[src/rtl/riscv_multicycle_core.sv]
// Multi-cycle RV32I/RV32E core: one shared valid/ready memory port, FSM-sequenced datapath,
// retired-instruction counter and a terminal halt state on any trap.
module riscv_multicycle_core #(
  parameter logic [31:0] RESET_PC = 32'h0000_0000,
  parameter int unsigned NUM_REGS = 32
) (
  input  logic        clk,
  input  logic        reset,
  output logic        mem_valid,
  input  logic        mem_ready,
  output logic        mem_we,
  output logic [31:0] mem_addr,
  output logic [31:0] mem_wdata,
  input  logic [31:0] mem_rdata,
  output logic        halted,
  output logic [31:0] instret,
  output logic [31:0] pc_out
);
  localparam int unsigned XLEN   = 32;
  localparam int unsigned RIDX_W = $clog2(NUM_REGS);

  localparam logic [6:0] OP_LUI    = 7'b0110111;
  localparam logic [6:0] OP_AUIPC  = 7'b0010111;
  localparam logic [6:0] OP_JAL    = 7'b1101111;
  localparam logic [6:0] OP_JALR   = 7'b1100111;
  localparam logic [6:0] OP_BRANCH = 7'b1100011;
  localparam logic [6:0] OP_LOAD   = 7'b0000011;
  localparam logic [6:0] OP_STORE  = 7'b0100011;
  localparam logic [6:0] OP_IMM    = 7'b0010011;
  localparam logic [6:0] OP_OP     = 7'b0110011;
  localparam logic [6:0] OP_FENCE  = 7'b0001111;

  typedef enum logic [2:0] {S_FETCH, S_DECODE, S_EXECUTE, S_MEM, S_WB, S_HALT} state_t;

  state_t            state_q, state_d;
  logic [XLEN-1:0]   pc_q, pc_d, ir_q, ir_d, a_q, a_d, b_q, b_d, imm_q, imm_d;
  logic [XLEN-1:0]   alu_q, alu_d, mdr_q, mdr_d, npc_q, npc_d, instret_q, instret_d;
  logic              halted_q, halted_d;
  logic [XLEN-1:0]   rf_q [NUM_REGS];

  logic [6:0]        opcode, f7;
  logic [4:0]        rd, rs1, rs2;
  logic [2:0]        f3;
  logic [XLEN-1:0]   imm_dec, op2, alu_res, pc_4, pc_imm, a_imm, jtgt, wb_data;
  logic              legal, use_rd, use_rs1, use_rs2, wb_en, take, rf_we;

  assign opcode = ir_q[6:0];
  assign rd     = ir_q[11:7];
  assign f3     = ir_q[14:12];
  assign rs1    = ir_q[19:15];
  assign rs2    = ir_q[24:20];
  assign f7     = ir_q[31:25];

  assign pc_4    = pc_q + 32'd4;
  assign pc_imm  = pc_q + imm_q;
  assign a_imm   = a_q + imm_q;
  assign jtgt    = (opcode == OP_JALR) ? {a_imm[31:1], 1'b0} : pc_imm;
  assign op2     = (opcode == OP_OP) ? b_q : imm_q;
  assign wb_data = (opcode == OP_LOAD) ? mdr_q : alu_q;
  assign wb_en   = (opcode == OP_LUI) || (opcode == OP_AUIPC) || (opcode == OP_JAL) ||
                   (opcode == OP_JALR) || (opcode == OP_LOAD) || (opcode == OP_IMM) ||
                   (opcode == OP_OP);

  // Memory request decoded from state; reset kills it without waiting for a clock.
  assign mem_valid = !reset && ((state_q == S_FETCH) || (state_q == S_MEM));
  assign mem_we    = !reset && (state_q == S_MEM) && (opcode == OP_STORE);
  assign mem_addr  = (state_q == S_MEM) ? alu_q : pc_q;
  assign mem_wdata = b_q;
  assign halted    = halted_q;
  assign instret   = instret_q;
  assign pc_out    = pc_q;

  always_comb begin
    case (opcode)
      OP_LUI, OP_AUIPC: imm_dec = {ir_q[31:12], 12'b0};
      OP_JAL:    imm_dec = {{12{ir_q[31]}}, ir_q[19:12], ir_q[20], ir_q[30:21], 1'b0};
      OP_BRANCH: imm_dec = {{20{ir_q[31]}}, ir_q[7], ir_q[30:25], ir_q[11:8], 1'b0};
      OP_STORE:  imm_dec = {{21{ir_q[31]}}, ir_q[30:25], ir_q[11:7]};
      default:   imm_dec = {{21{ir_q[31]}}, ir_q[30:20]};
    endcase
  end

  // Legality: supported encodings, then register indices against the configured file size.
  always_comb begin
    legal   = 1'b0;
    use_rd  = 1'b0;
    use_rs1 = 1'b0;
    use_rs2 = 1'b0;
    case (opcode)
      OP_LUI, OP_AUIPC, OP_JAL: begin legal = 1'b1; use_rd = 1'b1; end
      OP_JALR:   begin legal = (f3 == 3'b000); use_rd = 1'b1; use_rs1 = 1'b1; end
      OP_BRANCH: begin legal = (f3 != 3'b010) && (f3 != 3'b011); use_rs1 = 1'b1; use_rs2 = 1'b1; end
      OP_LOAD:   begin legal = (f3 == 3'b010); use_rd = 1'b1; use_rs1 = 1'b1; end
      OP_STORE:  begin legal = (f3 == 3'b010); use_rs1 = 1'b1; use_rs2 = 1'b1; end
      OP_IMM: begin
        use_rd  = 1'b1;
        use_rs1 = 1'b1;
        if (f3 == 3'b001)      legal = (f7 == 7'b0000000);
        else if (f3 == 3'b101) legal = (f7 == 7'b0000000) || (f7 == 7'b0100000);
        else                   legal = 1'b1;
      end
      OP_OP: begin
        use_rd  = 1'b1;
        use_rs1 = 1'b1;
        use_rs2 = 1'b1;
        legal   = (f7 == 7'b0000000) ||
                  ((f7 == 7'b0100000) && ((f3 == 3'b000) || (f3 == 3'b101)));
      end
      OP_FENCE:  legal = (f3 == 3'b000);
      default:   legal = 1'b0;
    endcase
    if (use_rd  && (32'(rd)  >= NUM_REGS)) legal = 1'b0;
    if (use_rs1 && (32'(rs1) >= NUM_REGS)) legal = 1'b0;
    if (use_rs2 && (32'(rs2) >= NUM_REGS)) legal = 1'b0;
  end

  always_comb begin
    alu_res = '0;
    case (f3)
      3'b000: alu_res = ((opcode == OP_OP) && f7[5]) ? a_q - op2 : a_q + op2;
      3'b001: alu_res = a_q << op2[4:0];
      3'b010: alu_res = {31'd0, $signed(a_q) < $signed(op2)};
      3'b011: alu_res = {31'd0, a_q < op2};
      3'b100: alu_res = a_q ^ op2;
      3'b101: alu_res = f7[5] ? 32'($signed(a_q) >>> op2[4:0]) : a_q >> op2[4:0];
      3'b110: alu_res = a_q | op2;
      default: alu_res = a_q & op2;
    endcase
    case (f3)
      3'b000:  take = (a_q == b_q);
      3'b001:  take = (a_q != b_q);
      3'b100:  take = ($signed(a_q) < $signed(b_q));
      3'b101:  take = ($signed(a_q) >= $signed(b_q));
      3'b110:  take = (a_q < b_q);
      default: take = (a_q >= b_q);
    endcase
  end

  // Next-state and datapath register updates.
  always_comb begin
    state_d   = state_q;
    pc_d      = pc_q;
    ir_d      = ir_q;
    a_d       = a_q;
    b_d       = b_q;
    imm_d     = imm_q;
    alu_d     = alu_q;
    mdr_d     = mdr_q;
    npc_d     = npc_q;
    instret_d = instret_q;
    halted_d  = halted_q;
    rf_we     = 1'b0;
    case (state_q)
      S_FETCH: if (mem_ready) begin
        ir_d    = mem_rdata;
        state_d = S_DECODE;
      end
      S_DECODE: begin
        a_d      = (rs1 == 5'd0) ? '0 : rf_q[rs1[RIDX_W-1:0]];
        b_d      = (rs2 == 5'd0) ? '0 : rf_q[rs2[RIDX_W-1:0]];
        imm_d    = imm_dec;
        state_d  = legal ? S_EXECUTE : S_HALT;
        halted_d = !legal;
      end
      S_EXECUTE: begin
        alu_d   = alu_res;
        npc_d   = pc_4;
        state_d = S_WB;
        case (opcode)
          OP_BRANCH: begin
            if (take && (pc_imm[1:0] != 2'b00)) begin
              state_d  = S_HALT;
              halted_d = 1'b1;
            end else begin
              pc_d      = take ? pc_imm : pc_4;
              instret_d = instret_q + 32'd1;
              state_d   = S_FETCH;
            end
          end
          OP_JAL, OP_JALR: begin
            alu_d = pc_4;
            npc_d = jtgt;
            if (jtgt[1:0] != 2'b00) begin
              state_d  = S_HALT;
              halted_d = 1'b1;
            end
          end
          OP_LOAD, OP_STORE: begin
            alu_d = a_imm;
            if (a_imm[1:0] != 2'b00) begin
              state_d  = S_HALT;
              halted_d = 1'b1;
            end else begin
              state_d = S_MEM;
            end
          end
          OP_LUI:   alu_d = imm_q;
          OP_AUIPC: alu_d = pc_imm;
          default:  ;
        endcase
      end
      S_MEM: if (mem_ready) begin
        if (opcode == OP_STORE) begin
          pc_d      = pc_4;
          instret_d = instret_q + 32'd1;
          state_d   = S_FETCH;
        end else begin
          mdr_d   = mem_rdata;
          state_d = S_WB;
        end
      end
      S_WB: begin
        rf_we     = wb_en && (rd != 5'd0);
        pc_d      = npc_q;
        instret_d = instret_q + 32'd1;
        state_d   = S_FETCH;
      end
      default: ;
    endcase
  end

  always_ff @(posedge clk or posedge reset) begin
    if (reset) begin
      state_q   <= S_FETCH;
      pc_q      <= RESET_PC;
      ir_q      <= '0;
      a_q       <= '0;
      b_q       <= '0;
      imm_q     <= '0;
      alu_q     <= '0;
      mdr_q     <= '0;
      npc_q     <= '0;
      instret_q <= '0;
      halted_q  <= 1'b0;
    end else begin
      state_q   <= state_d;
      pc_q      <= pc_d;
      ir_q      <= ir_d;
      a_q       <= a_d;
      b_q       <= b_d;
      imm_q     <= imm_d;
      alu_q     <= alu_d;
      mdr_q     <= mdr_d;
      npc_q     <= npc_d;
      instret_q <= instret_d;
      halted_q  <= halted_d;
    end
  end

  always_ff @(posedge clk or posedge reset) begin
    if (reset) begin
      for (int i = 0; i < int'(NUM_REGS); i++) rf_q[i] <= '0;
    end else if (rf_we) begin
      rf_q[rd[RIDX_W-1:0]] <= wb_data;
    end
  end
endmodule
[config.mk]
export PLATFORM = ihp-sg13g2
export DESIGN_NAME = riscv_multicycle_core
export DESIGN_NICKNAME = d
export VERILOG_FILES = /design/src/rtl/riscv_multicycle_core.sv
export SDC_FILE = /design/constraint.sdc
export NUM_CORES = 2
export LEC_CHECK = 0
export ABC_AREA = 1
export BUFFER_PORTS_ARGS = -buffer_cell sg13g2_buf_4
export CORE_AREA = 18 18 490 493
export CTS_BUF_LIST = sg13g2_buf_16
export DETAILED_ROUTE_END_ITERATION = 8
export DIE_AREA = 0 0 508 511
export PLACE_DENSITY = 0.85
export SLEW_MARGIN = 0
export SYNTH_ARGS = -nofsm -noshare
export SYNTH_HDL_FRONTEND = slang
export SYNTH_SLANG_ARGS = --single-unit
[constraint.sdc]
create_clock -name clk -period 40 [get_ports clk]
set_input_delay 2 -clock clk [delete_from_list [all_inputs] [get_ports clk]]
set_output_delay 2 -clock clk [all_outputs]
set_load 0.03 [all_outputs]
[ihp-sg13g2_excerpts/config.mk]
# Excerpt of ihp-sg13g2/config.mk
# A value set with ?= is a default, which the design's own settings replace.
export DONT_USE_CELLS += \
sg13g2_lgcp_1 \
sg13g2_sighold \
sg13g2_slgcp_1 \
sg13g2_dfrbp_2
export IO_PLACER_V ?= Metal2
export IO_PLACER_H ?= Metal3
export CORE_MARGIN ?= 17.5
export PLACE_DENSITY ?= 0.65
export MIN_ROUTING_LAYER    ?= Metal2
export MAX_ROUTING_LAYER    ?= Metal5
[ihp-sg13g2_excerpts/tech.lef]
# Excerpt of ihp-sg13g2/lef/sg13g2_tech.lef
LAYER Metal2
  TYPE ROUTING ;
  DIRECTION VERTICAL ;
  PITCH 0.48 ;
  WIDTH 0.20 ;
END Metal2
LAYER Metal3
  TYPE ROUTING ;
  DIRECTION HORIZONTAL ;
  PITCH 0.42 ;
  WIDTH 0.20 ;
END Metal3
LAYER Metal4
  TYPE ROUTING ;
  DIRECTION VERTICAL ;
  PITCH 0.48 ;
  WIDTH 0.20 ;
END Metal4
LAYER Metal5
  TYPE ROUTING ;
  DIRECTION HORIZONTAL ;
  PITCH 0.42 ;
  WIDTH 0.20 ;
END Metal5
# Excerpt of ihp-sg13g2/lef/sg13g2_stdcell.lef
SITE CoreSite
  CLASS CORE ;
  SIZE 0.48 BY 3.78 ;
END CoreSite
[ihp-sg13g2_excerpts/setRC.tcl]
# Excerpt of ihp-sg13g2/setRC.tcl
# kohm/um and pF/um, for estimates until the routed wires are extracted.
set_layer_rc -layer Metal2 -resistance 2.53519E-03 -capacitance 1.69121E-04
set_layer_rc -layer Metal3 -resistance 1.54329E-03 -capacitance 1.82832E-04
set_layer_rc -layer Metal4 -resistance 6.31424E-04 -capacitance 1.66454E-04
set_layer_rc -layer Metal5 -resistance 6.84051E-04 -capacitance 8.57431E-05
set_wire_rc -signal -resistance 2.07259E-03 -capacitance 1.73072E-04
set_wire_rc -clock -resistance 2.48603E-03 -capacitance 1.44812E-04
[ihp-sg13g2_excerpts/cells.lib]
/* An excerpt, not the whole library; the values are those that the flow read. Cells: for some kinds
   of gate, the type with the most instances after synthesis. It also covers part of the worst setup
   path after synthesis. Delay tables are given for some arcs of that path, cut to the rows and
   columns near its slews and loads. Further tables are examples, with their first few index points
   only. Everything else is left out. */
/* ihp-sg13g2/lib/sg13g2_stdcell_typ_1p20V_25C.lib */
library (sg13g2_stdcell_typ_1p20V_25C) {
  delay_model : table_lookup;
  capacitive_load_unit (1,pf);
  leakage_power_unit : "1pW";
  time_unit : "1ns";
  voltage_unit : "1V";
  input_threshold_pct_fall : 50;
  input_threshold_pct_rise : 50;
  nom_temperature : 25;
  nom_voltage : 1.2;
  output_threshold_pct_fall : 50;
  output_threshold_pct_rise : 50;
  slew_lower_threshold_pct_fall : 20;
  slew_lower_threshold_pct_rise : 20;
  slew_upper_threshold_pct_fall : 80;
  slew_upper_threshold_pct_rise : 80;
  operating_conditions (sg13g2_stdcell_typ_1p20V_25C) {
    process : 1;
    temperature : 25;
    voltage : 1.2;
  }
  lu_table_template (TIMING_DELAY_7x7ds1) {
    variable_1 : input_net_transition;
    variable_2 : total_output_net_capacitance;
  }
  power_lut_template (passive_POWER_7x1ds1) {
    variable_1 : input_transition_time;
  }
  cell (sg13g2_a21oi_1) {
    area : 9.072;
    cell_leakage_power : 114.477;
    pin (Y) {
      direction : "output";
      function : "!((A1*A2)+B1)";
      max_capacitance : 0.3;
    }
    pin (A1) {
      direction : "input";
      capacitance : 0.00301392;
    }
    pin (A2) {
      direction : "input";
      capacitance : 0.00304949;
    }
    pin (B1) {
      direction : "input";
      capacitance : 0.00287829;
    }
  }
  cell (sg13g2_buf_1) {
    area : 7.2576;
    cell_leakage_power : 110.317;
    pin (X) {
      direction : "output";
      function : "A";
      max_capacitance : 0.3;
    }
    pin (A) {
      direction : "input";
      capacitance : 0.00226339;
    }
  }
  cell (sg13g2_dfrbpq_1) {
    area : 48.9888;
    cell_leakage_power : 510.516;
    pin (Q) {
      direction : "output";
      function : "IQ";
      max_capacitance : 0.3;
    }
    pin (CLK) {
      direction : "input";
      capacitance : 0.00276968;
      internal_power () {
        rise_power (passive_POWER_7x1ds1) {
          index_1 ("0.0186, 0.0966, 0.174");
          values ( \
            "0.0110468, 0.0106605, 0.0106869" \
          );
        }
      }
    }
    pin (D) {
      direction : "input";
      capacitance : 0.00141962;
    }
    pin (RESET_B) {
      direction : "input";
      capacitance : 0.00508666;
    }
    ff (IQ,IQN) {
      clear : "RESET_B'";
      clocked_on : "CLK";
      next_state : "D";
    }
  }
  cell (sg13g2_nand2_1) {
    area : 7.2576;
    cell_leakage_power : 81.2456;
    pin (Y) {
      direction : "output";
      function : "!(A*B)";
      max_capacitance : 0.3;
    }
    pin (A) {
      direction : "input";
      capacitance : 0.00288593;
    }
    pin (B) {
      direction : "input";
      capacitance : 0.00297812;
    }
  }
  cell (sg13g2_nor3_1) {
    area : 9.072;
    pin (Y) {
      direction : "output";
      function : "!(A+B+C)";
      max_capacitance : 0.3;
      timing () {
        related_pin : "A";
        timing_sense : negative_unate;
        timing_type : combinational;
        cell_rise (TIMING_DELAY_7x7ds1) {
          index_1 ("0.0186, 0.0966, 0.174");
          index_2 ("0.0234, 0.039, 0.0648");
          values ( \
            "0.275602, 0.412142, 0.637529", \
            "0.302984, 0.439952, 0.666129", \
            "0.324683, 0.461865, 0.68812" \
          );
        }
      }
    }
    pin (A) {
      direction : "input";
      capacitance : 0.00301098;
    }
    pin (B) {
      direction : "input";
      capacitance : 0.00302226;
    }
    pin (C) {
      direction : "input";
      capacitance : 0.00289876;
    }
  }
  cell (sg13g2_o21ai_1) {
    area : 9.072;
    cell_leakage_power : 126.64;
    pin (Y) {
      direction : "output";
      function : "!((A1+A2)*B1)";
      max_capacitance : 0.3;
    }
    pin (A1) {
      direction : "input";
      capacitance : 0.00337155;
    }
    pin (A2) {
      direction : "input";
      capacitance : 0.0033406;
    }
    pin (B1) {
      direction : "input";
      capacitance : 0.00320963;
    }
  }
}
-- Use of the excerpt's cells after synthesis
- cells by type (cell type ; count ; total area (sq um)):
    o21ai_1 ; 1860 ; 16873.9
    nand2_1 ; 1762 ; 12787.9
    dfrbpq_1 ; 1284 ; 62901.6
    a21oi_1 ; 1199 ; 10877.3
    buf_1 ; 997 ; 7235.8
    nor3_1 ; 59 ; 535.2
    types not in the excerpt (30) ; 3651 ; 32688.9
    all cells ; 10812 ; 143900.7

-- Worst setup path after synthesis, arc by arc
OpenSTA, ideal clock, no wires.
- path kind: input to output
- arrival at the input port: 2.0000 ns
- arc by arc (cell type ; arc ; transitions ; input transition (ns) ; load (pF) ; cell delay (ns)):
    nor3_1 ; A -> Y ; fall -> rise ; 0.0000 ; 0.0300 ; 0.3268
- arrival: 2.3268 ns
- required time: 38.0000 ns
- slack: 35.6732 ns

==> results.md <==
- Run status: complete, but fails checks
- Failing checks: max-fanout violations
- Grt total ovfl: 0
- Critical path's slowest cell: buf_4
- Critical Path Max Stage Delay: 0.17 ns
- Initial core utilization: 64.6%
- Synthesized area: 144000 µm²
- Worst flop-to-flop path endpoint: instret[25]$_DFFE_PP0P_
- Sequential fraction of the synthesis area: 43.7%
- CTS H-Tree Depth: 5
- IO buf count: 165
- Worst VDD drop: 757 µV
- Mapped Cells: 10.8k
- Synth cell types: 36
- Cells along the critical path: buf_4 -> nor3_1 -> buf_4
- Layout Utilization: 70.8%
- WL Metal3: 189 mm
- Min-Delay Path Class: register to register
- Residual DRC: 0
- Sum of negative setup slack: 0 ns
- Routed length per instance: 38.4 µm
- Metal4 wire length: 75.4 mm
- Power, Total: 2.93 mW
- Startpoint Class: input pin
- Fmax: 227 MHz
- Bufs on Longest Clock Path: 4
- First-pass GRT wire length: 638 mm
- Worst R2R Path Depth: 23
- Total of max-cap violations: 0
- Skew final: 0.0158 ns
- CTS buffer count: 210
- Diode count: 0
- Worst Hold Launch: rf_q[924]$_DFFE_PP0P_
- Clock sink count: 1284
- Core area: 223000 µm²
- Setup ws final: 35.60 ns
- Nature of the critical path endpoint: primary output
- Setup-failing EPs final: 0
- Crit path kind: input pin to primary output
- Cell depth of the worst hold path: 2
- Max-fanout violation count: 1
- R2r setup slk: 35.71 ns
- Initial antenna violation count: 0
- Clock Tree Root: buf_16
- Min-Delay Endpoint: rf_q[924]$_DFFE_PP0P_
- Crit path arrival time: 2.40 ns
- Pin count of the biggest net entering global routing: 17
- Vias in the first global route: 80.3k
- Chip height: 511 µm
- Cell row count: 125
- Bufs and invs on worst path: 2
- Ranking of synthesized cells by area: dfrbpq_1 44%, o21ai_1 12%, nand2_1 8.9%, a21oi_1 7.6%, buf_1 5.0%
- Post-Place Worst Slack: 35.40 ns
- Worst Hold Margin: 0.289 ns
- Final hold viol count: 0
- Vias/cell: 7.81
- Routability cong.: 0.670
- Wl on Metal2: 170 mm
- Area of the multi-input gates: 67600 µm²
- Clock Pin Slew Worst Setup and Hold Paths: 0.02 ns
- CTS tree: built
- Top delay family on crit path: buffers and inverters
- Fillers: 10.2k
- CTS Hold Bufs: 0
- Slew @ Worst Pin: 0.847 ns
- Tap Cells: 0
- Via count: 90.1k
- Cell Pwr Density: 18.6 nW/µm²
- Minimum clock period: 4.40 ns
- DRT Pass-1 Iters: 5
- Post_cts resized: 0
- HPWL Detailed: 343 mm
- Nets: 11.6k
- Max Slew Vio Count: 0
- Die width: 508 µm
- Reg-to-Reg Start: a_q[30]$_DFFE_PP0P_
- Die area: 260000 µm²
- Total Routing Usage GR: 21.2%
- Top-area cell type share of the netlist area: 43.7%
- Critical-path maximum fanout: 3
- Post-Syn Nets: 10.8k
- Yosys reg bits: 1284
- Mean area per synthesized cell: 13.3 µm²
- Required time of the critical path: 38.00 ns
- Clock Latency Late Sink: 0.44 ns
- I/O Pins: 166
- RSZ-0062 raised after global routing: no
- Layout area overhead: 9.59%
- Post-synth top flop: dfrbpq_1
- Starting DRC count in detailed routing: 11.8k
- Fin crit share: 11.0%
- Leading area contributor after synthesis: dfrbpq_1
- Reg area: 62900 µm²
- Post CTS Setup Buffer Count: 0
- Leak pwr: 5040 nW
- Share of layout cells above drive strength 1: 4.76%
- Detailed Route WL: 443 mm
- Relative slew slack: 66.2%
- Antenna viol nets, final: 0
- Most frequent CP cell: buf_4
- Syn. warnings: 1
==> state kept, by name, summed over array words and instances (netlist names) <==
register and flops:
ir_q 32, state_q 3, pc_out 32, rf_q 992, npc_q 32, mem_wdata 32
instret 32, mdr_q 32, a_q 32, imm_q 32, halted 1, alu_q 32
==> cell usage after synthesis, types with 65 or more instances <==
| master | instances |
|---|---|
| dfrbpq_1 | 1284 |
| buf_1 | 997 |
| nand3_1 | 634 |
| xnor2_1 | 65 |
| nand2_1 | 1762 |
| nor2_1 | 880 |
| inv_1 | 833 |
| a22oi_1 | 319 |
| a221oi_1 | 255 |
| nand2_2 | 69 |
| o21ai_1 | 1860 |
| a21o_1 | 73 |
| nand2b_1 | 88 |
| a21oi_1 | 1199 |
==> routing by layer <==
metal | GRT usage (%) | up-vias | part of all wire [%]
Metal5 | 0.778 | - | 1.9
Metal4 | 5.51 | 636 | 17
Metal3 | 32.8 | 9271 | 43
Metal2 | 47.5 | 41200 | 38
Metal1 | - | 39100 | -
==> final cells by class <==
cell class,count,area share (%)
sequential,1284,39.9
inverter,891,3.18
timing repair buffer,1576,8.01
clock inverter,1,0.00690
clock buffer,211,6.07
multi-input combinational,7574,42.9
==> worst register-to-register path, stage by stage (launching register included) <==
cell and delay, ns:
dfrbpq_1 0.27, inv_1 0.28, nor2_1 0.10, nor3_1 0.17, o21ai_1 0.11, nor2_1 0.11
nand2_1 0.09, nor3_1 0.20, inv_1 0.07, nor3_1 0.37, nand3_1 0.32, o21ai_1 0.18
nand4_1 0.14, nor2_1 0.28, a21oi_1 0.10, nand2b_1 0.13, a221oi_1 0.21, nand2_2 0.20
buf_1 0.16, buf_1 0.18, buf_1 0.16, buf_1 0.14, nor2_1 0.09, xnor2_1 0.11
==> per-stage QoR <==
stage | cell area (µm²) | std cells
floorplan | 144000 | 10800
global placement | 148000 | 11300
detailed placement | 148000 | 11300
CTS | 158000 | 11500
global route | 158000 | 11500
finish | 158000 | 11500
==> worst max path at each step <==
stage,startpoint,endpoint,slack [ns],cells after the start
2_1_floorplan,reset,a_q[0]$_DFFE_PP0P_,16.31,1
3_3_place_gp,reset,rf_q[312]$_DFFE_PP0P_,35.44,12
3_5_place_dp,reset,rf_q[312]$_DFFE_PP0P_,35.40,12
4_1_cts,reset,mem_we,35.61,3
5_1_grt,ir_q[0]$_DFFE_PP0P_,mem_we,35.44,10
6_report,reset,mem_we,35.60,3
==> report_power, final <==
| part | switching [mW] | internal (mW) |
|---|---|---|
| Combinational | 0.0198 | 0.00474 |
| Sequential | 0 | 1.73 |
| Clock | 0.404 | 0.768 |
==> cells in the final DEF (no fill, tap or decap), types with 46 or more instances in the layout <==
| cell type | Yosys | layout |
|---|---|---|
| nor2b_1 | 47 | 47 |
| a21o_1 | 73 | 73 |
| nand3b_1 | 58 | 58 |
| a221oi_1 | 255 | 255 |
| inv_2 | 46 | 46 |
| a22oi_1 | 319 | 319 |
| buf_16 | 2 | 211 |
| xnor2_1 | 65 | 65 |
| nor3_1 | 59 | 59 |
| nand2b_1 | 88 | 88 |
| nand3_1 | 634 | 634 |
| nand2_1 | 1762 | 1762 |
| buf_1 | 997 | 1411 |
| inv_1 | 833 | 833 |
| a21oi_1 | 1199 | 1199 |
| buf_4 | 18 | 165 |
| o21ai_1 | 1860 | 1860 |
| nor2_1 | 880 | 880 |
| dfrbpq_1 | 1284 | 1284 |
| nand2_2 | 69 | 69 |
==> cells by family (layout without fill, tap and decap cells) <==
group | after synthesis | in the layout | synth area share, %
simple gates | 3736 | 3736 | 20.6
xor+xnor | 86 | 86 | 0.867
mux | 41 | 41 | 0.517
flops | 1284 | 1284 | 43.7
buf+inv | 1954 | 2679 | 9.33
compound gates | 3711 | 3711 | 25.0
(Power assumes the default switching activity.)
